The PDK used here is IHP SG13G2 with a modified .lib file: the timing, capacitance and power values were changed, while the .lef, .gds and wire RC files are unchanged. All results below are for the modified .lib, and differ from what the original PDK gives.

$ cat config.mk
export PLATFORM = ihp-sg13g2
export DESIGN_NAME = mem_port_arbiter
export DESIGN_NICKNAME = d
export VERILOG_FILES = /design/src/rtl/mem_arb_pkg.sv /design/src/rtl/mem_port_arbiter.sv
export SDC_FILE = /design/constraint.sdc
export NUM_CORES = 1
export LEC_CHECK = 0
export BUFFER_PORTS_ARGS = -buffer_cell sg13g2_buf_2
export CORE_MARGIN = 20
export CORE_UTILIZATION = 45
export DETAILED_ROUTE_END_ITERATION = 12
export HOLD_SLACK_MARGIN = 0.15
export LIB_FILES = /design/modified/sg13g2_stdcell_typ_1p20V_25C.lib
export PLACE_DENSITY_LB_ADDON = 0.1
export REMOVE_ABC_BUFFERS = 1
export SKIP_LAST_GASP = 1
export SYNTH_ARGS = -nofsm -noshare
export SYNTH_HDL_FRONTEND = slang
export SYNTH_SLANG_ARGS = --single-unit
$ cat constraint.sdc
create_clock -name clock -period 8.1 [get_ports clock]
set_input_delay 1.62 -clock clock [delete_from_list [all_inputs] [get_ports clock]]
set_output_delay 1.62 -clock clock [all_outputs]
set_load 0.02 [all_outputs]
$ cat src/rtl/mem_arb_pkg.sv
// Shared types and UART register map for the mmu port arbiter.
package mem_arb_pkg;

  typedef enum logic [1:0] {ST_IDLE, ST_ISSUE, ST_RESP} arb_state_t;
  typedef enum logic {OWN_I, OWN_D} arb_owner_t;

  localparam logic [31:0] UART_STATUS = 32'h200;
  localparam logic [31:0] UART_TX     = 32'h201;
  localparam logic [31:0] UART_RX     = 32'h202;

endpackage

$ cat src/rtl/mem_port_arbiter.sv
// Single-shot arbiter sharing the mmu port between fetch (I) and load/store (D).
// Build option MEM_ARB_RR_EN: round-robin on ties instead of fixed D priority.
module mem_port_arbiter
  import mem_arb_pkg::*;
#(
  parameter int RD_LATENCY = 1
) (
  input  logic        clock,
  input  logic        RST,
  input  logic        iReq,
  input  logic [31:0] iAddr,
  output logic        iGnt,
  output logic        iValid,
  output logic [31:0] iRdata,
  input  logic        dReq,
  input  logic [31:0] dAddr,
  input  logic [31:0] dWdata,
  input  logic [3:0]  dByteena,
  input  logic        dWE,
  output logic        dGnt,
  output logic        dValid,
  output logic [31:0] dRdata,
  output logic [31:0] memAddr,
  output logic [31:0] memData,
  output logic [3:0]  memByteena,
  output logic        memWE,
  input  logic        memWait,
  input  logic [31:0] memQ
);

  localparam logic [2:0] LAT_M1 = 3'(RD_LATENCY - 1);

  arb_state_t  r_state, w_next;
  arb_owner_t  r_owner, w_pick;
  logic [31:0] r_addr, r_wdata, r_irdata, r_drdata;
  logic [3:0]  r_be;
  logic        r_we;
  logic [2:0]  r_cnt;
  logic        w_grant, w_done;

`ifdef MEM_ARB_RR_EN
  arb_owner_t r_last;

  // Tie goes to whoever did not own the port last; a lone requester always wins.
  always_comb begin
    w_pick = dReq ? OWN_D : OWN_I;
    if (iReq && dReq)
      w_pick = (r_last == OWN_I) ? OWN_D : OWN_I;
  end

  always_ff @(posedge clock or posedge RST) begin
    if (RST)          r_last <= OWN_I;
    else if (w_grant) r_last <= w_pick;
  end
`else
  assign w_pick = dReq ? OWN_D : OWN_I;
`endif

  assign w_grant = !RST && (r_state == ST_IDLE) && (iReq || dReq);
  assign w_done  = (r_state == ST_RESP) && (r_cnt == 3'd0);

  assign iGnt   = w_grant && (w_pick == OWN_I);
  assign dGnt   = w_grant && (w_pick == OWN_D);
  assign iValid = w_done && (r_owner == OWN_I);
  assign dValid = w_done && (r_owner == OWN_D);

  // Read data is presented with the valid pulse and held afterwards.
  assign iRdata = iValid ? memQ : r_irdata;
  assign dRdata = (dValid && !r_we) ? memQ : r_drdata;

  assign memAddr    = r_addr;
  assign memData    = r_wdata;
  assign memByteena = r_be;
  assign memWE      = (r_state == ST_ISSUE) && !memWait && r_we;

  always_comb begin
    w_next = r_state;
    unique case (r_state)
      ST_IDLE:  if (w_grant)  w_next = ST_ISSUE;
      ST_ISSUE: if (!memWait) w_next = ST_RESP;
      ST_RESP:  if (w_done)   w_next = ST_IDLE;
      default:                w_next = ST_IDLE;
    endcase
  end

  always_ff @(posedge clock or posedge RST) begin
    if (RST) begin
      r_state  <= ST_IDLE;
      r_owner  <= OWN_I;
      r_addr   <= '0;
      r_wdata  <= '0;
      r_be     <= '0;
      r_we     <= 1'b0;
      r_cnt    <= '0;
      r_irdata <= '0;
      r_drdata <= '0;
    end else begin
      r_state <= w_next;
      if (w_grant) begin
        r_owner <= w_pick;
        if (w_pick == OWN_D) begin
          r_addr  <= dAddr;
          r_wdata <= dWdata;
          r_be    <= dByteena;
          r_we    <= dWE;
        end else begin
          r_addr  <= iAddr;
          r_wdata <= '0;
          r_be    <= '0;
          r_we    <= 1'b0;
        end
      end
      if (r_state == ST_ISSUE && !memWait)
        r_cnt <= LAT_M1;
      else if (r_state == ST_RESP && r_cnt != 3'd0)
        r_cnt <= r_cnt - 3'd1;
      if (iValid) r_irdata <= memQ;
      if (dValid && !r_we) r_drdata <= memQ;
    end
  end

endmodule

$ cat ihp-sg13g2_excerpts/config.mk
# Some lines of ihp-sg13g2/config.mk
# A value set with ?= is a default, which the design's own settings replace.
export DONT_USE_CELLS += \
sg13g2_lgcp_1 \
sg13g2_sighold \
sg13g2_slgcp_1 \
sg13g2_dfrbp_2
export IO_PLACER_V ?= Metal2
export IO_PLACER_H ?= Metal3
export MIN_ROUTING_LAYER    ?= Metal2
export MAX_ROUTING_LAYER    ?= Metal5
$ cat ihp-sg13g2_excerpts/tech.lef
# Some lines of ihp-sg13g2/lef/sg13g2_tech.lef
LAYER Metal2
  TYPE ROUTING ;
  DIRECTION VERTICAL ;
  PITCH 0.48 ;
  WIDTH 0.20 ;
END Metal2
LAYER Metal3
  TYPE ROUTING ;
  DIRECTION HORIZONTAL ;
  PITCH 0.42 ;
  WIDTH 0.20 ;
END Metal3
LAYER Metal4
  TYPE ROUTING ;
  DIRECTION VERTICAL ;
  PITCH 0.48 ;
  WIDTH 0.20 ;
END Metal4
LAYER Metal5
  TYPE ROUTING ;
  DIRECTION HORIZONTAL ;
  PITCH 0.42 ;
  WIDTH 0.20 ;
END Metal5
# Some lines of ihp-sg13g2/lef/sg13g2_stdcell.lef
SITE CoreSite
  CLASS CORE ;
  SIZE 0.48 BY 3.78 ;
END CoreSite
$ cat ihp-sg13g2_excerpts/setRC.tcl
# Some lines of ihp-sg13g2/setRC.tcl
# Resistance in kohm and capacitance in pF, per um of wire. Final timing uses extracted values instead.
set_layer_rc -layer Metal2 -resistance 2.53519E-03 -capacitance 1.69121E-04
set_layer_rc -layer Metal3 -resistance 1.54329E-03 -capacitance 1.82832E-04
set_layer_rc -layer Metal4 -resistance 6.31424E-04 -capacitance 1.66454E-04
set_layer_rc -layer Metal5 -resistance 6.84051E-04 -capacitance 8.57431E-05
set_wire_rc -signal -resistance 2.07259E-03 -capacitance 1.73072E-04
set_wire_rc -clock -resistance 2.48603E-03 -capacitance 1.44812E-04
$ cat ihp-sg13g2_excerpts/modified/cells.lib
/* modified .lib (not the original values) */
/* Excerpt of the modified library that the flow read. It holds, for a selection of cell families,
   the type with the most total area after synthesis (run 1). Some cells of the worst setup path
   after synthesis (run 1) are included. Delay tables are given for some arcs of that path, cut to
   the rows and columns near its slews and loads. Further tables are examples, with their first few
   index points only. Other cells, attributes and tables are omitted. */
/* /design/modified/sg13g2_stdcell_typ_1p20V_25C.lib (modified) */
library (sg13g2_stdcell_typ_1p20V_25C) {
  delay_model : table_lookup;
  capacitive_load_unit (1,pf);
  leakage_power_unit : "1pW";
  time_unit : "1ns";
  voltage_unit : "1V";
  input_threshold_pct_fall : 50;
  input_threshold_pct_rise : 50;
  nom_voltage : 1.2;
  output_threshold_pct_fall : 50;
  output_threshold_pct_rise : 50;
  slew_lower_threshold_pct_fall : 20;
  slew_lower_threshold_pct_rise : 20;
  slew_upper_threshold_pct_fall : 80;
  slew_upper_threshold_pct_rise : 80;
  power_lut_template (POWER_7x7ds1) {
    variable_1 : input_transition_time;
    variable_2 : total_output_net_capacitance;
  }
  lu_table_template (TIMING_DELAY_7x7ds1) {
    variable_1 : input_net_transition;
    variable_2 : total_output_net_capacitance;
  }
  power_lut_template (passive_POWER_7x1ds1) {
    variable_1 : input_transition_time;
  }
  cell (sg13g2_a21o_1) {
    area : 12.7008;
    cell_leakage_power : 166.211;
    pin (X) {
      direction : "output";
      function : "((A1*A2)+B1)";
      timing () {
        related_pin : "A1";
        timing_sense : positive_unate;
        timing_type : combinational;
        cell_rise (TIMING_DELAY_7x7ds1) {
          index_1 ("0.0186, 0.0966, 0.174");
          index_2 ("0.001, 0.0234, 0.039");
          values ( \
            "0.0823841, 0.154489, 0.199382", \
            "0.118976, 0.191208, 0.23608", \
            "0.144908, 0.218286, 0.263193" \
          );
        }
      }
    }
    pin (A1) {
      direction : "input";
      capacitance : 0.00266323;
      rise_capacitance : 0.00265578;
      fall_capacitance : 0.00267069;
    }
    pin (A2) {
      direction : "input";
      capacitance : 0.00275119;
      rise_capacitance : 0.00279436;
      fall_capacitance : 0.00270801;
    }
    pin (B1) {
      direction : "input";
      capacitance : 0.002579;
      rise_capacitance : 0.00264204;
      fall_capacitance : 0.00251596;
    }
  }
  cell (sg13g2_and2_1) {
    area : 9.072;
    cell_leakage_power : 174.765;
    pin (X) {
      direction : "output";
      function : "(A*B)";
      timing () {
        related_pin : "A";
        timing_sense : positive_unate;
        timing_type : combinational;
        cell_rise (TIMING_DELAY_7x7ds1) {
          index_1 ("0.0186, 0.0966");
          index_2 ("0.001, 0.0234");
          values ( \
            "0.0576788, 0.117521", \
            "0.0856839, 0.146373" \
          );
        }
      }
      internal_power () {
        related_pin : "B";
        rise_power (POWER_7x7ds1) {
          index_1 ("0.0186, 0.0966, 0.174");
          index_2 ("0.001, 0.0234, 0.039");
          values ( \
            "0.00953554, 0.0100267, 0.0100295", \
            "0.0092347, 0.00967434, 0.00979189", \
            "0.00917989, 0.00954637, 0.00958879" \
          );
        }
      }
    }
    pin (A) {
      direction : "input";
      capacitance : 0.00305107;
      rise_capacitance : 0.00305324;
      fall_capacitance : 0.00304889;
    }
    pin (B) {
      direction : "input";
      capacitance : 0.00304334;
      rise_capacitance : 0.0031074;
      fall_capacitance : 0.00297929;
    }
  }
  cell (sg13g2_buf_4) {
    area : 14.5152;
    pin (X) {
      direction : "output";
      function : "A";
      timing () {
        related_pin : "A";
        timing_sense : positive_unate;
        timing_type : combinational;
        cell_rise (TIMING_DELAY_7x7ds1) {
          index_1 ("0.0186, 0.0966, 0.174, 0.3294");
          index_2 ("0.001, 0.0936");
          values ( \
            "0.083618, 0.172837", \
            "0.132823, 0.223438", \
            "0.167641, 0.261174", \
            "0.219499, 0.319363" \
          );
        }
      }
    }
    pin (A) {
      direction : "input";
      capacitance : 0.00429449;
      rise_capacitance : 0.00447667;
      fall_capacitance : 0.00411233;
    }
  }
  cell (sg13g2_buf_8) {
    area : 23.5872;
    cell_leakage_power : 997.474;
    pin (X) {
      direction : "output";
      function : "A";
      timing () {
        related_pin : "A";
        timing_sense : positive_unate;
        timing_type : combinational;
        cell_rise (TIMING_DELAY_7x7ds1) {
          index_1 ("0.0966, 0.174");
          index_2 ("0.001, 0.1872");
          values ( \
            "0.110541, 0.19788", \
            "0.139566, 0.229222" \
          );
        }
      }
    }
    pin (A) {
      direction : "input";
      capacitance : 0.0099363;
      rise_capacitance : 0.0101023;
      fall_capacitance : 0.00977036;
    }
  }
  cell (sg13g2_dfrbpq_1) {
    area : 48.9888;
    cell_leakage_power : 612.619;
    pin (Q) {
      direction : "output";
      function : "IQ";
      timing () {
        related_pin : "CLK";
        timing_sense : non_unate;
        timing_type : rising_edge;
        cell_rise (TIMING_DELAY_7x7ds1) {
          index_1 ("0.0186, 0.0966, 0.174");
          index_2 ("0.001, 0.0234, 0.039");
          values ( \
            "0.17038, 0.241496, 0.28871", \
            "0.211332, 0.283075, 0.330416", \
            "0.239312, 0.310923, 0.358251" \
          );
        }
      }
    }
    pin (CLK) {
      direction : "input";
      capacitance : 0.00285277;
      rise_capacitance : 0.00305843;
      fall_capacitance : 0.00261283;
      internal_power () {
        rise_power (passive_POWER_7x1ds1) {
          index_1 ("0.0186, 0.0966, 0.174");
          values ( \
            "0.00916884, 0.00884821, 0.00887013" \
          );
        }
      }
    }
    pin (D) {
      direction : "input";
      capacitance : 0.00146221;
      rise_capacitance : 0.00145182;
      fall_capacitance : 0.00147261;
    }
    pin (RESET_B) {
      direction : "input";
      capacitance : 0.00523926;
      rise_capacitance : 0.00524949;
      fall_capacitance : 0.00523073;
    }
    ff (IQ,IQN) {
      clear : "RESET_B'";
      clocked_on : "CLK";
      next_state : "D";
    }
  }
  cell (sg13g2_inv_1) {
    area : 5.4432;
    cell_leakage_power : 52.9227;
    pin (Y) {
      direction : "output";
      function : "!(A)";
      timing () {
        related_pin : "A";
        timing_sense : negative_unate;
        timing_type : combinational;
        cell_rise (TIMING_DELAY_7x7ds1) {
          index_1 ("0.0186, 0.0966, 0.174");
          index_2 ("0.001, 0.0234, 0.039");
          values ( \
            "0.0195365, 0.0806521, 0.12173", \
            "0.0378417, 0.12101, 0.163725", \
            "0.0469863, 0.152978, 0.200675" \
          );
        }
      }
    }
    pin (A) {
      direction : "input";
      capacitance : 0.00332624;
      rise_capacitance : 0.00338627;
      fall_capacitance : 0.00326622;
    }
  }
  cell (sg13g2_mux2_1) {
    area : 18.144;
    cell_leakage_power : 322.704;
    pin (X) {
      direction : "output";
      function : "(!S*A0)+(S*A1)";
      timing () {
        related_pin : "A0";
        timing_sense : positive_unate;
        timing_type : combinational;
        cell_rise (TIMING_DELAY_7x7ds1) {
          index_1 ("0.0186, 0.0966, 0.174");
          index_2 ("0.001, 0.0234");
          values ( \
            "0.101869, 0.192928", \
            "0.147661, 0.239148", \
            "0.178822, 0.271461" \
          );
        }
      }
      internal_power () {
        related_pin : "S";
        rise_power (POWER_7x7ds1) {
          index_1 ("0.0186, 0.0966, 0.174");
          index_2 ("0.001, 0.0234");
          values ( \
            "0.0130705, 0.0136186", \
            "0.012939, 0.0134593", \
            "0.0128941, 0.0133124" \
          );
        }
      }
    }
    pin (A0) {
      direction : "input";
      capacitance : 0.00328105;
      rise_capacitance : 0.00333115;
      fall_capacitance : 0.00323093;
    }
    pin (A1) {
      direction : "input";
      capacitance : 0.00340384;
      rise_capacitance : 0.00345374;
      fall_capacitance : 0.00335394;
    }
    pin (S) {
      direction : "input";
      capacitance : 0.00595937;
      rise_capacitance : 0.00601398;
      fall_capacitance : 0.00590476;
    }
  }
  cell (sg13g2_nand2b_1) {
    area : 9.072;
    cell_leakage_power : 132.477;
    pin (Y) {
      direction : "output";
      function : "!(!A_N*B)";
      timing () {
        related_pin : "A_N";
        timing_sense : positive_unate;
        timing_type : combinational;
        cell_rise (TIMING_DELAY_7x7ds1) {
          index_1 ("0.0186, 0.0966");
          index_2 ("0.001, 0.0234");
          values ( \
            "0.0635497, 0.143427", \
            "0.104238, 0.184812" \
          );
        }
      }
    }
    pin (A_N) {
      direction : "input";
      capacitance : 0.0027803;
      rise_capacitance : 0.0028174;
      fall_capacitance : 0.0027432;
    }
    pin (B) {
      direction : "input";
      capacitance : 0.00375146;
      rise_capacitance : 0.0038982;
      fall_capacitance : 0.00360473;
    }
  }
  cell (sg13g2_nor2_1) {
    area : 7.2576;
    cell_leakage_power : 100.337;
    pin (Y) {
      direction : "output";
      function : "!(A+B)";
      timing () {
        related_pin : "A";
        timing_sense : negative_unate;
        timing_type : combinational;
        cell_fall (TIMING_DELAY_7x7ds1) {
          index_1 ("0.0186, 0.0966");
          index_2 ("0.001, 0.0234");
          values ( \
            "0.0218779, 0.0666938", \
            "0.0447499, 0.107225" \
          );
        }
      }
    }
    pin (A) {
      direction : "input";
      capacitance : 0.00352719;
      rise_capacitance : 0.00349413;
      fall_capacitance : 0.00356025;
    }
    pin (B) {
      direction : "input";
      capacitance : 0.00338611;
      rise_capacitance : 0.00347161;
      fall_capacitance : 0.00330059;
    }
  }
  cell (sg13g2_nor2b_1) {
    area : 9.072;
    pin (Y) {
      direction : "output";
      function : "!(A+!B_N)";
      timing () {
        related_pin : "B_N";
        timing_sense : positive_unate;
        timing_type : combinational;
        cell_rise (TIMING_DELAY_7x7ds1) {
          index_1 ("0.0186, 0.0966");
          index_2 ("0.001, 0.0234, 0.039");
          values ( \
            "0.0625448, 0.176783, 0.254905", \
            "0.0917232, 0.206177, 0.284539" \
          );
        }
      }
    }
    pin (A) {
      direction : "input";
      capacitance : 0.00339124;
      rise_capacitance : 0.00347696;
      fall_capacitance : 0.00330551;
    }
    pin (B_N) {
      direction : "input";
      capacitance : 0.00262848;
      rise_capacitance : 0.00266351;
      fall_capacitance : 0.00259346;
    }
  }
  cell (sg13g2_nor4_1) {
    area : 10.8864;
    pin (Y) {
      direction : "output";
      function : "!(A+B+C+D)";
      timing () {
        related_pin : "D";
        timing_sense : negative_unate;
        timing_type : combinational;
        cell_rise (TIMING_DELAY_7x7ds1) {
          index_1 ("0.0186, 0.0966, 0.174");
          index_2 ("0.001, 0.0234");
          values ( \
            "0.0620157, 0.296395", \
            "0.0832941, 0.318559", \
            "0.0998212, 0.342138" \
          );
        }
      }
    }
    pin (A) {
      direction : "input";
      capacitance : 0.00346463;
      rise_capacitance : 0.00342478;
      fall_capacitance : 0.00350446;
    }
    pin (B) {
      direction : "input";
      capacitance : 0.00348348;
      rise_capacitance : 0.00347289;
      fall_capacitance : 0.00349406;
    }
    pin (C) {
      direction : "input";
      capacitance : 0.0034479;
      rise_capacitance : 0.00346396;
      fall_capacitance : 0.00343184;
    }
    pin (D) {
      direction : "input";
      capacitance : 0.0032858;
      rise_capacitance : 0.00339237;
      fall_capacitance : 0.00317925;
    }
  }
  cell (sg13g2_o21ai_1) {
    area : 9.072;
    cell_leakage_power : 106.378;
    pin (Y) {
      direction : "output";
      function : "!((A1+A2)*B1)";
      timing () {
        related_pin : "A1";
        timing_sense : negative_unate;
        timing_type : combinational;
        cell_rise (TIMING_DELAY_7x7ds1) {
          index_1 ("0.0186, 0.0966, 0.174");
          index_2 ("0.001, 0.0234");
          values ( \
            "0.0828835, 0.277297", \
            "0.118232, 0.31748", \
            "0.141216, 0.351869" \
          );
        }
      }
    }
    pin (A1) {
      direction : "input";
      capacitance : 0.00377614;
      rise_capacitance : 0.00387988;
      fall_capacitance : 0.00367239;
    }
    pin (A2) {
      direction : "input";
      capacitance : 0.00374147;
      rise_capacitance : 0.00395084;
      fall_capacitance : 0.0035321;
    }
    pin (B1) {
      direction : "input";
      capacitance : 0.00359479;
      rise_capacitance : 0.00369557;
      fall_capacitance : 0.003494;
    }
  }
}
# results with the modified .lib
**Use of the excerpt's cells after synthesis (run 1)**

Instances and area:

| cell type | count | area (µm²) |
|---|---|---|
| dfrbpq_1 | 139 | 6,809.4 |
| mux2_1 | 166 | 3,011.9 |
| and2_1 | 38 | 344.7 |
| buf_8 | 14 | 330.2 |
| buf_4 | 3 | 43.5 |
| a21o_1 | 3 | 38.1 |
| o21ai_1 | 4 | 36.3 |
| nor2_1 | 4 | 29.0 |
| nor2b_1 | 3 | 27.2 |
| nand2b_1 | 2 | 18.1 |
| inv_1 | 3 | 16.3 |
| nor4_1 | 1 | 10.9 |
| other types (8) | 18 | 176.0 |
| total | 398 | 10,891.8 |

**Cell delays on the worst setup path before layout (run 1)**

No wires, ideal clock.

- Kind: input to output
- Input arrival: 1.6200 ns

Arcs:

| cell type | arc | edges | slew at the input (ns) | output load (pF) | arc delay (ns) |
|---|---|---|---|---|---|
| buf_4 | A to X | rise to rise | 0.0000 | 0.0341 | 0.1037 |
| nor2_1 | A to Y | rise to fall | 0.0590 | 0.0032 | 0.0390 |
| nor4_1 | D to Y | fall to rise | 0.0251 | 0.0045 | 0.1002 |
| buf_4 | A to X | rise to rise | 0.1200 | 0.0888 | 0.2301 |
| buf_8 | A to X | rise to rise | 0.1222 | 0.0505 | 0.1436 |
| nor2b_1 | B_N to Y | rise to rise | 0.0501 | 0.0200 | 0.1713 |

- Data arrival time: 2.4078 ns
- Data required time: 6.4800 ns
- Slack: 4.0722 ns

# results with the modified .lib
==> impl_metrics.py, run 1 <==
metrics = {
    "run_status": {
        "status": "finished with violations",
        "violations": "max-fanout violations",
    },
    "synth": {
        "ys_seq_elements": 139,
        "syn_area_per_cell_um2": 27.37,
        "synth_top_area_share_pct": 62.52,
        "synth_cells": 398,
        "synth_warnings": 1,
        "synthesis.area_um2": 10890,
        "netlist-cell-type-count": 20,
        "yosys.area.top_type": "dfrbpq_1",
        "netlist_top_cells_area": "dfrbpq_1 (63%), mux2_1 (28%), and2_1 (3.2%)",
        "ys_seq_area_share_pct": 62.52,
    },
    "sta": {
        "setup_violations": 0,
        "finClkSkew_ps": 6.790,
        "finalHoldViolCount": 0,
        "drv_fanout": 1,
        "relSlewSlack_pct": 72.57,
        "layout_min_cycle_time_ps": 4589,
        "rsz0062_at_grt": "false",
        "fmax_mhz": 217.9,
        "maxSlewViolCount": 0,
        "tightest_slew_ps": 687.7,
        "period_share_pct": 56.65,
    },
    "die": {
        "rows": 40,
        "coreArea_um2": 23440,
        "boundaryPins": 275,
        "chipHeight_um": 195.6,
        "die_w_um": 195.6,
        "die_area_um2": 38250,
        "start_util_pct": 46.46,
        "num_tap_cells": 0,
    },
    "placement": {
        "place_hpwl_um": 20140,
        "placed_cell_area_um2": 13300,
        "io_buffers": 274,
        "place_congestion": 0.6517,
    },
    "cells_and_area": {
        "layout-drive-gt1-share_pct": 44.44,
        "antenna_cells": 0,
        "syn_to_final_growth_pct": 36.82,
        "fin_area_um2": 14900,
        "layout_common_cells": "buf_2 (285), mux2_1 (166), dfrbpq_1 (139)",
        "final_util_pct": 63.57,
        "layout_commonest_cell": "buf_2",
        "nets": 885,
    },
    "clock_network": {
        "ctsLongestPathBuffers": 3,
        "cts_resized": 0,
        "numCtsBuffers": 49,
        "cts.clk_slew.worst_paths_ps": 30,
        "htreeDepth": 5,
        "clk_latency_ps": 470,
        "cts-root-buf": "buf_8",
        "cts_setup_buffers": 0,
        "clock-sinks": 139,
        "cts_tree": "built",
        "cts_hold_buf": 0,
    },
    "global_routing": {
        "grt.overflow.total": 0,
        "grtUsagemetal2_pct": 18.65,
        "grt_pass1_vias": 4858,
        "grt_most_used_layer": "Metal2",
        "use_metal4_pct": 0.1965,
        "grt_max_degree": 17,
        "antenna_found_initial": 0,
        "track_usage_pct": 8.503,
        "grt_util_metal3_pct": 15.45,
        "grt_pass1_wl_um": 36000,
    },
    "detailed_routing": {
        "first_iter_violations": 107,
        "antenna_left": 0,
        "routed_wl_um": 24400,
        "post_drt_wl_per_cell_um": 32.28,
        "vias_per_cell": 5.389,
        "drt_first_pass_iters": 4,
        "vias": 4074,
        "drc_errors": 0,
    },
    "job": {
        "cap_violations": 0,
    },
    "setup_path": {
        "cp.arrival_ps": 2970,
        "path_cells": "buf_2, nor2_1, nor4_1, buf_1, nor2b_1, buf_2",
        "crit_family": "simple AND/OR/NAND/NOR gates",
        "timing.critical_path.buf_inv": 3,
        "path_class": "input port to output pin",
        "worstPathRequired_ps": 6480,
        "cp-start-kind": "input port",
        "slowest_delay_ps": 530,
        "path_common_cell": "buf_2",
        "crit_fanout": 7,
        "crit_slowest_cell": "nor4_1",
        "endpoint_kind": "output pin",
    },
    "power": {
        "irDropWorstVdd_uv": 1003,
        "power_density_nw_per_um2": 177.1,
        "total_power_mw": 2.638,
        "p_leak_nw": 675.8,
    },
    "min_path": {
        "hold_class": "flip-flop to flip-flop",
    },
}
## cell families after synthesis
kind of cell | after synthesis | synth area share [%]
simple gates | 57 | 4.931
mux | 166 | 27.65
buf+inv | 29 | 4.215
flops | 139 | 62.52
compound gates | 7 | 0.6830
## Yosys cell counts
cell,count
buf_4,3
nor3_2,1
inv_1,3
buf_1,7
dfrbpq_1,139
nand2_1,1
buf_8,14
o21ai_1,4
nand4_1,1
nand2b_1,2
and3_1,4
buf_2,2
nor2b_1,3
nor3_1,1
a21o_1,3
nor4_1,1
nor2_1,4
and2_1,38
mux2_1,166
nor2b_2,1
## area by class of cell
cell class                 instances  area (um2)
multi-input combinational        230        3623
fill                            1134        8540
clock buffer                      60        1604
inverter                           3       16.33
sequential                       139        6809
timing repair buffer             324        2849
## power by group
part           switching, mW  total [mW]  internal [mW]
clock network          0.258       0.773          0.515
logic                  0.361       0.721          0.359
registers             0.0727        1.14           1.07
## layer usage
layer   wire length, um  part of all wire [%]  vias up
Metal1                -                     -     2211
Metal5                0                     0        -
Metal3            12490                    51       15
Metal4              206                  0.84        0
Metal2            11700                    48     1848
## metrics by stage
stage	cells	hold WS (ps)	setup TNS, ps	worst slack (ps)
after global placement	696	324.6	0	3551
after CTS	756	341.1	0	3500
after floorplan	372	308.3	-404.4	-219.6
after detailed placement	696	330.5	0	3506
after global routing	756	358.0	0	3404
final	756	336.0	0	3511
## path summary, 6_finish.rpt
kind,from,to,slack (ps),cells after the start
setup / recovery,dReq,iGnt,3510,6
hold / removal,r_cnt[2],r_cnt[2],340,1
setup reg to reg,r_state[1],memAddr[16],5220,7
hold reg to reg,r_cnt[2],r_cnt[2],340,1
max in group asynchronous,RST,r_irdata[22],4940,8
min in group asynchronous,RST,memData[29],1540,2
## state kept, by name (all words and copies together) (netlist names)
register,cells
memData,32
r_we,1
r_cnt,3
memByteena,4
r_irdata,32
r_drdata,32
r_state,2
r_owner,1
memAddr,32
Power figures use the tool's default switching activity.
==> inputs of run 2 (changes only) <==
Clock period 8.1 ns to 4.65 ns, I/O delays scaled along.
# results with the modified .lib
==> run 2 against run 1 <==
  * Sequential share of layout area fell by 0.13 points
  * Global-route usage rose by 0.22 points
  * Setup slack got worse by 2300 ps
  * Wire length rose by 3.2%
  * The run still ends with max-fanout violations unresolved
  * Clock power rose by 75%
  * Final cell count rose by 0.79%
  * Via count rose by 1.7%
  * Core utilization rose by 0.19 points
  * Count of clock-buffer cells in the layout did not move
  * Critical path type is now flip-flop to output pin
  * Critical path depth rose by 1
  * Die area did not move
==> impl_metrics.py, run 2 (synthesized netlist as in run 1, its figures left out) <==
metrics = {
    "run_status": {
        "status": "finished with violations",
        "violations": "max-fanout violations",
    },
    "sta": {
        "finClkSkew_ps": 6.410,
        "drv_fanout": 1,
        "fmax_mhz": 288.3,
        "rsz0062_at_grt": "false",
        "setup_violations": 0,
        "period_share_pct": 74.60,
        "relSlewSlack_pct": 83.86,
        "tightest_slew_ps": 404.7,
        "layout_min_cycle_time_ps": 3469,
        "finalWorstSetupSlack_ps": 1181,
        "maxSlewViolCount": 0,
        "finalHoldViolCount": 0,
    },
    "cells_and_area": {
        "syn_to_final_growth_pct": 37.21,
        "layout_commonest_cell": "buf_2",
        "nets": 891,
        "fin_area_um2": 14950,
        "antenna_cells": 0,
        "layout_common_cells": "buf_2 (285), mux2_1 (166), dfrbpq_1 (139)",
        "final_cell_count_no_fill": 762,
        "final_util_pct": 63.75,
        "layout-drive-gt1-share_pct": 44.09,
    },
    "setup_path": {
        "crit_fanout": 8,
        "crit_path_end": "dRdata[26]",
        "slowest_delay_ps": 400,
        "endpoint_kind": "output pin",
        "crit_family": "buffers and inverters",
        "crit_slowest_cell": "nand4_1",
        "rr_endpoint": "memAddr[15]",
        "worstReg2RegStart": "r_state[0]",
        "reg2reg_slack_ps": 2440,
        "crit_cells": 7,
        "rr_worst_depth": 6,
        "path_common_cell": "buf_1",
        "cp.arrival_ps": 2540,
        "cp-start-kind": "flip-flop",
        "path_class": "flip-flop to output pin",
        "timing.critical_path.buf_inv": 4,
        "worstPathRequired_ps": 3720,
        "cp-startpoint": "r_state[1]",
        "path_cells": "nor2b_2, nand4_1, buf_1, buf_1, buf_1, mux2_1, buf_2",
    },
    "power": {
        "irDropWorstVdd_uv": 2207,
        "power_density_nw_per_um2": 308.3,
        "p_leak_nw": 673.7,
        "switching_share_pct": 26.41,
        "pwr-share-seq_pct": 43.3,
        "p_comb_share_pct": 27.4,
        "internal_power_mw": 3.390,
        "clkPwrFrac_pct": 29.3,
        "p_switching_mw": 1.217,
        "total_power_mw": 4.608,
    },
    "die": {
        "die_area_um2": 38250,
        "coreArea_um2": 23440,
        "rows": 40,
        "chipHeight_um": 195.6,
        "num_tap_cells": 0,
        "start_util_pct": 46.46,
        "boundaryPins": 275,
        "die_w_um": 195.6,
    },
    "detailed_routing": {
        "first_iter_violations": 117,
        "drc_errors": 0,
        "drt_first_pass_iters": 4,
        "routed_wl_um": 25180,
        "vias": 4145,
        "vias_per_cell": 5.440,
        "post_drt_wl_per_cell_um": 33.04,
        "antenna_left": 0,
    },
    "clock_network": {
        "ctsLongestPathBuffers": 3,
        "clk_latency_ps": 470,
        "cts_tree": "built",
        "cts_hold_buf": 0,
        "cts_resized": 0,
        "htreeDepth": 5,
        "clock-sinks": 139,
        "cts-root-buf": "buf_8",
        "cts_setup_buffers": 0,
        "numCtsBuffers": 49,
        "cts.clk_slew.worst_paths_ps": 30,
    },
    "placement": {
        "dp_worst_setup_slack_ps": 1604,
        "placed_cell_area_um2": 13340,
        "dp.cells": 702,
        "io_buffers": 274,
        "place_hpwl_um": 20780,
        "place_congestion": 0.6411,
    },
    "global_routing": {
        "grt_pass1_vias": 4902,
        "grt.overflow.total": 0,
        "grt_max_degree": 17,
        "grt_pass1_wl_um": 37220,
        "track_usage_pct": 8.723,
        "antenna_found_initial": 0,
    },
    "min_path": {
        "hold_class": "flip-flop to flip-flop",
        "whs_path_depth": 1,
    },
    "job": {
        "cap_violations": 0,
    },
}
[run 2: cell types whose count changed in the layout (fill, tap and decap cells not counted)]
cell	before	now
buf_1	50	56
[run 2: worst reg2reg max path, stage by stage (launching register included)]
cell and delay [ps]:
dfrbpq_1 260, nor4_1 370, buf_1 270, buf_1 280, buf_1 300, buf_1 320
mux2_1 290
[run 2: worst min path at each step]
stage | start | to
2_1_floorplan | r_cnt[2] | r_cnt[2]
3_3_place_gp | r_cnt[2] | r_cnt[2]
3_5_place_dp | r_cnt[2] | r_cnt[2]
4_1_cts | r_cnt[2] | r_cnt[2]
5_1_grt | r_cnt[2] | r_cnt[2]
6_report | r_cnt[2] | r_cnt[2]
[run 2: area by class of cell]
cell class | count | area [um2]
repair buffers | 330 | 2892
clock buffers | 60 | 1604
multi-input cells | 230 | 3623
flip-flops and latches | 139 | 6809
fillers | 1128 | 8497
inverters | 3 | 16.33
[run 2: through the flow]
stage / setup TNS (ps) / hold slack [ps]
after global routing: 0 / 360.4
after detailed placement: 0 / 342.2
after CTS: 0 / 352.7
after floorplan: -129810 / 308.3
final: 0 / 349.9
after global placement: 0 / 320.5
[run 2: routing by layer]
layer | GRT usage, % | vias up | wire [um]
Metal1 | - | 2223 | -
Metal2 | 19.87 | 1903 | 12500
Metal3 | 15.43 | 19 | 12590
Metal4 | 0 | 0 | 90
Metal5 | 0 | - | 0
[run 2: power groups by stage]
stage          Combinational, mW  Sequential [mW]  Clock, mW
2_1_floorplan              0.810             2.09          0
3_3_place_gp                1.27             2.00          0
3_5_place_dp                1.28             2.01          0
4_1_cts                     1.29             2.00       1.37
5_1_grt                     1.35             2.03       1.42
6_report                    1.26             1.99       1.35
==> inputs of run 3 (changes only) <==
Clock period 4.65 ns to 3.5 ns, I/O delays scaled along.
# results with the modified .lib
==> run 3 against run 2 <==
  * The flow still finishes with violations (max-fanout violations)
  * Die area stayed put
  * Count of clock-buffer cells in the layout unchanged
  * Final cell count grew 0.13%
==> impl_metrics.py, run 3 (synthesized netlist as in run 1, its figures left out) <==
metrics = {
    "sta": {
        "finalWorstSetupSlack_ps": 559.0,
        "setup_violations": 0,
        "tightest_slew_ps": 515.6,
        "finClkSkew_ps": 6.090,
        "drv_fanout": 1,
        "relSlewSlack_pct": 79.44,
        "finalHoldViolCount": 0,
        "rsz0062_at_grt": "false",
        "fmax_mhz": 340.0,
        "layout_min_cycle_time_ps": 2941,
        "maxSlewViolCount": 0,
        "period_share_pct": 84.03,
    },
    "detailed_routing": {
        "post_drt_wl_per_cell_um": 32.80,
        "drt_first_pass_iters": 4,
        "vias_per_cell": 5.490,
        "vias": 4189,
        "antenna_left": 0,
        "metal4WireLength_um": 83,
        "wl_metal2_um": 12120,
        "routed_wl_um": 25020,
        "wl_metal3_um": 12820,
        "first_iter_violations": 142,
        "drc_errors": 0,
    },
    "min_path": {
        "min_from": "r_cnt[2]",
        "hold_class": "flip-flop to flip-flop",
    },
    "die": {
        "chipHeight_um": 195.6,
        "die_w_um": 195.6,
        "num_tap_cells": 0,
        "rows": 40,
        "boundaryPins": 275,
        "start_util_pct": 46.46,
        "coreArea_um2": 23440,
        "die_area_um2": 38250,
    },
    "placement": {
        "place_hpwl_um": 20330,
        "dp.cells": 703,
        "io_buffers": 274,
        "place_congestion": 0.6573,
        "placed_cell_area_um2": 13350,
        "dp_worst_setup_slack_ps": 924.8,
    },
    "setup_path": {
        "cp-start-kind": "flip-flop",
        "worstReg2RegStart": "r_state[0]",
        "crit_family": "simple AND/OR/NAND/NOR gates",
        "crit_fanout": 8,
        "path_class": "flip-flop to output pin",
        "endpoint_kind": "output pin",
        "cp-startpoint": "r_state[1]",
        "timing.critical_path.buf_inv": 2,
        "cp.arrival_ps": 2240,
        "path_cells": "nor2b_2, nand4_1, buf_1, mux2_1, buf_2",
        "crit_slowest_cell": "nand4_1",
        "worstPathRequired_ps": 2800,
        "slowest_delay_ps": 490,
    },
    "clock_network": {
        "cts_setup_buffers": 0,
        "numCtsBuffers": 49,
        "cts_tree": "built",
        "clock-sinks": 139,
        "cts_resized": 0,
        "cts.clk_slew.worst_paths_ps": 30,
        "cts_hold_buf": 0,
        "cts-root-buf": "buf_8",
        "htreeDepth": 5,
        "ctsLongestPathBuffers": 3,
        "clk_latency_ps": 470,
    },
    "cells_and_area": {
        "layout-drive-gt1-share_pct": 44.43,
        "multi_input_comb_area_um2": 3623,
        "layout_commonest_cell": "buf_2",
        "final_util_pct": 63.81,
        "fill_cells": 1122,
        "layout_common_cells": "buf_2 (288), mux2_1 (166), dfrbpq_1 (139)",
        "nets": 892,
        "final_cell_count_no_fill": 763,
        "layout.area.seq_um2": 6809,
        "fin_area_um2": 14960,
        "syn_to_final_growth_pct": 37.33,
        "antenna_cells": 0,
    },
    "run_status": {
        "status": "finished with violations",
        "violations": "max-fanout violations",
    },
    "power": {
        "p_leak_nw": 673.8,
        "power_density_nw_per_um2": 409.0,
        "irDropWorstVdd_uv": 11150,
        "total_power_mw": 6.118,
    },
    "global_routing": {
        "antenna_found_initial": 0,
        "grt_pass1_wl_um": 36420,
        "grt_max_degree": 17,
        "track_usage_pct": 8.657,
        "grt_pass1_vias": 4922,
        "grt.overflow.total": 0,
    },
    "job": {
        "cap_violations": 0,
    },
}
## run 3: worst paths after layout
kind,endpoint,slack [ps],depth (start not counted)
setup / recovery,dRdata[30],560,5
setup reg to reg,memAddr[20],1690,5
hold / removal,r_cnt[2],340,1
hold reg to reg,r_cnt[2],340,1
max in group asynchronous,r_drdata[31],2020,5
min in group asynchronous,memData[13],590,2
## run 3: area by class of cell
cell class	instances	area share, %
clock buffers	60	10.72
inverters	3	0.1092
multi-input cells	230	24.22
flip-flops and latches	139	45.52
repair buffers	331	19.42
## run 3: layer usage
metal | vias to the layer above | global-route usage [%] | part of all wire, %
Metal3 | 21 | 15.78 | 51
Metal2 | 1942 | 19.11 | 48
Metal4 | 0 | 0 | 0.33
Metal5 | - | 0 | 0
Metal1 | 2226 | - | -
## run 3: power breakdown
part           internal, mW  total, mW  switching, mW
sequential             2.48       2.65          0.171
clock                  1.19       1.79          0.601
combinational         0.833       1.67          0.841
total                  4.50       6.12           1.61
## run 3: metrics by stage
stage / TNS, ps / hold WS, ps
floorplan: -201330 / 308.3
global placement: 0 / 327.4
detailed placement: 0 / 330.8
CTS: 0 / 341.5
global route: 0 / 358.4
finish: 0 / 337.3
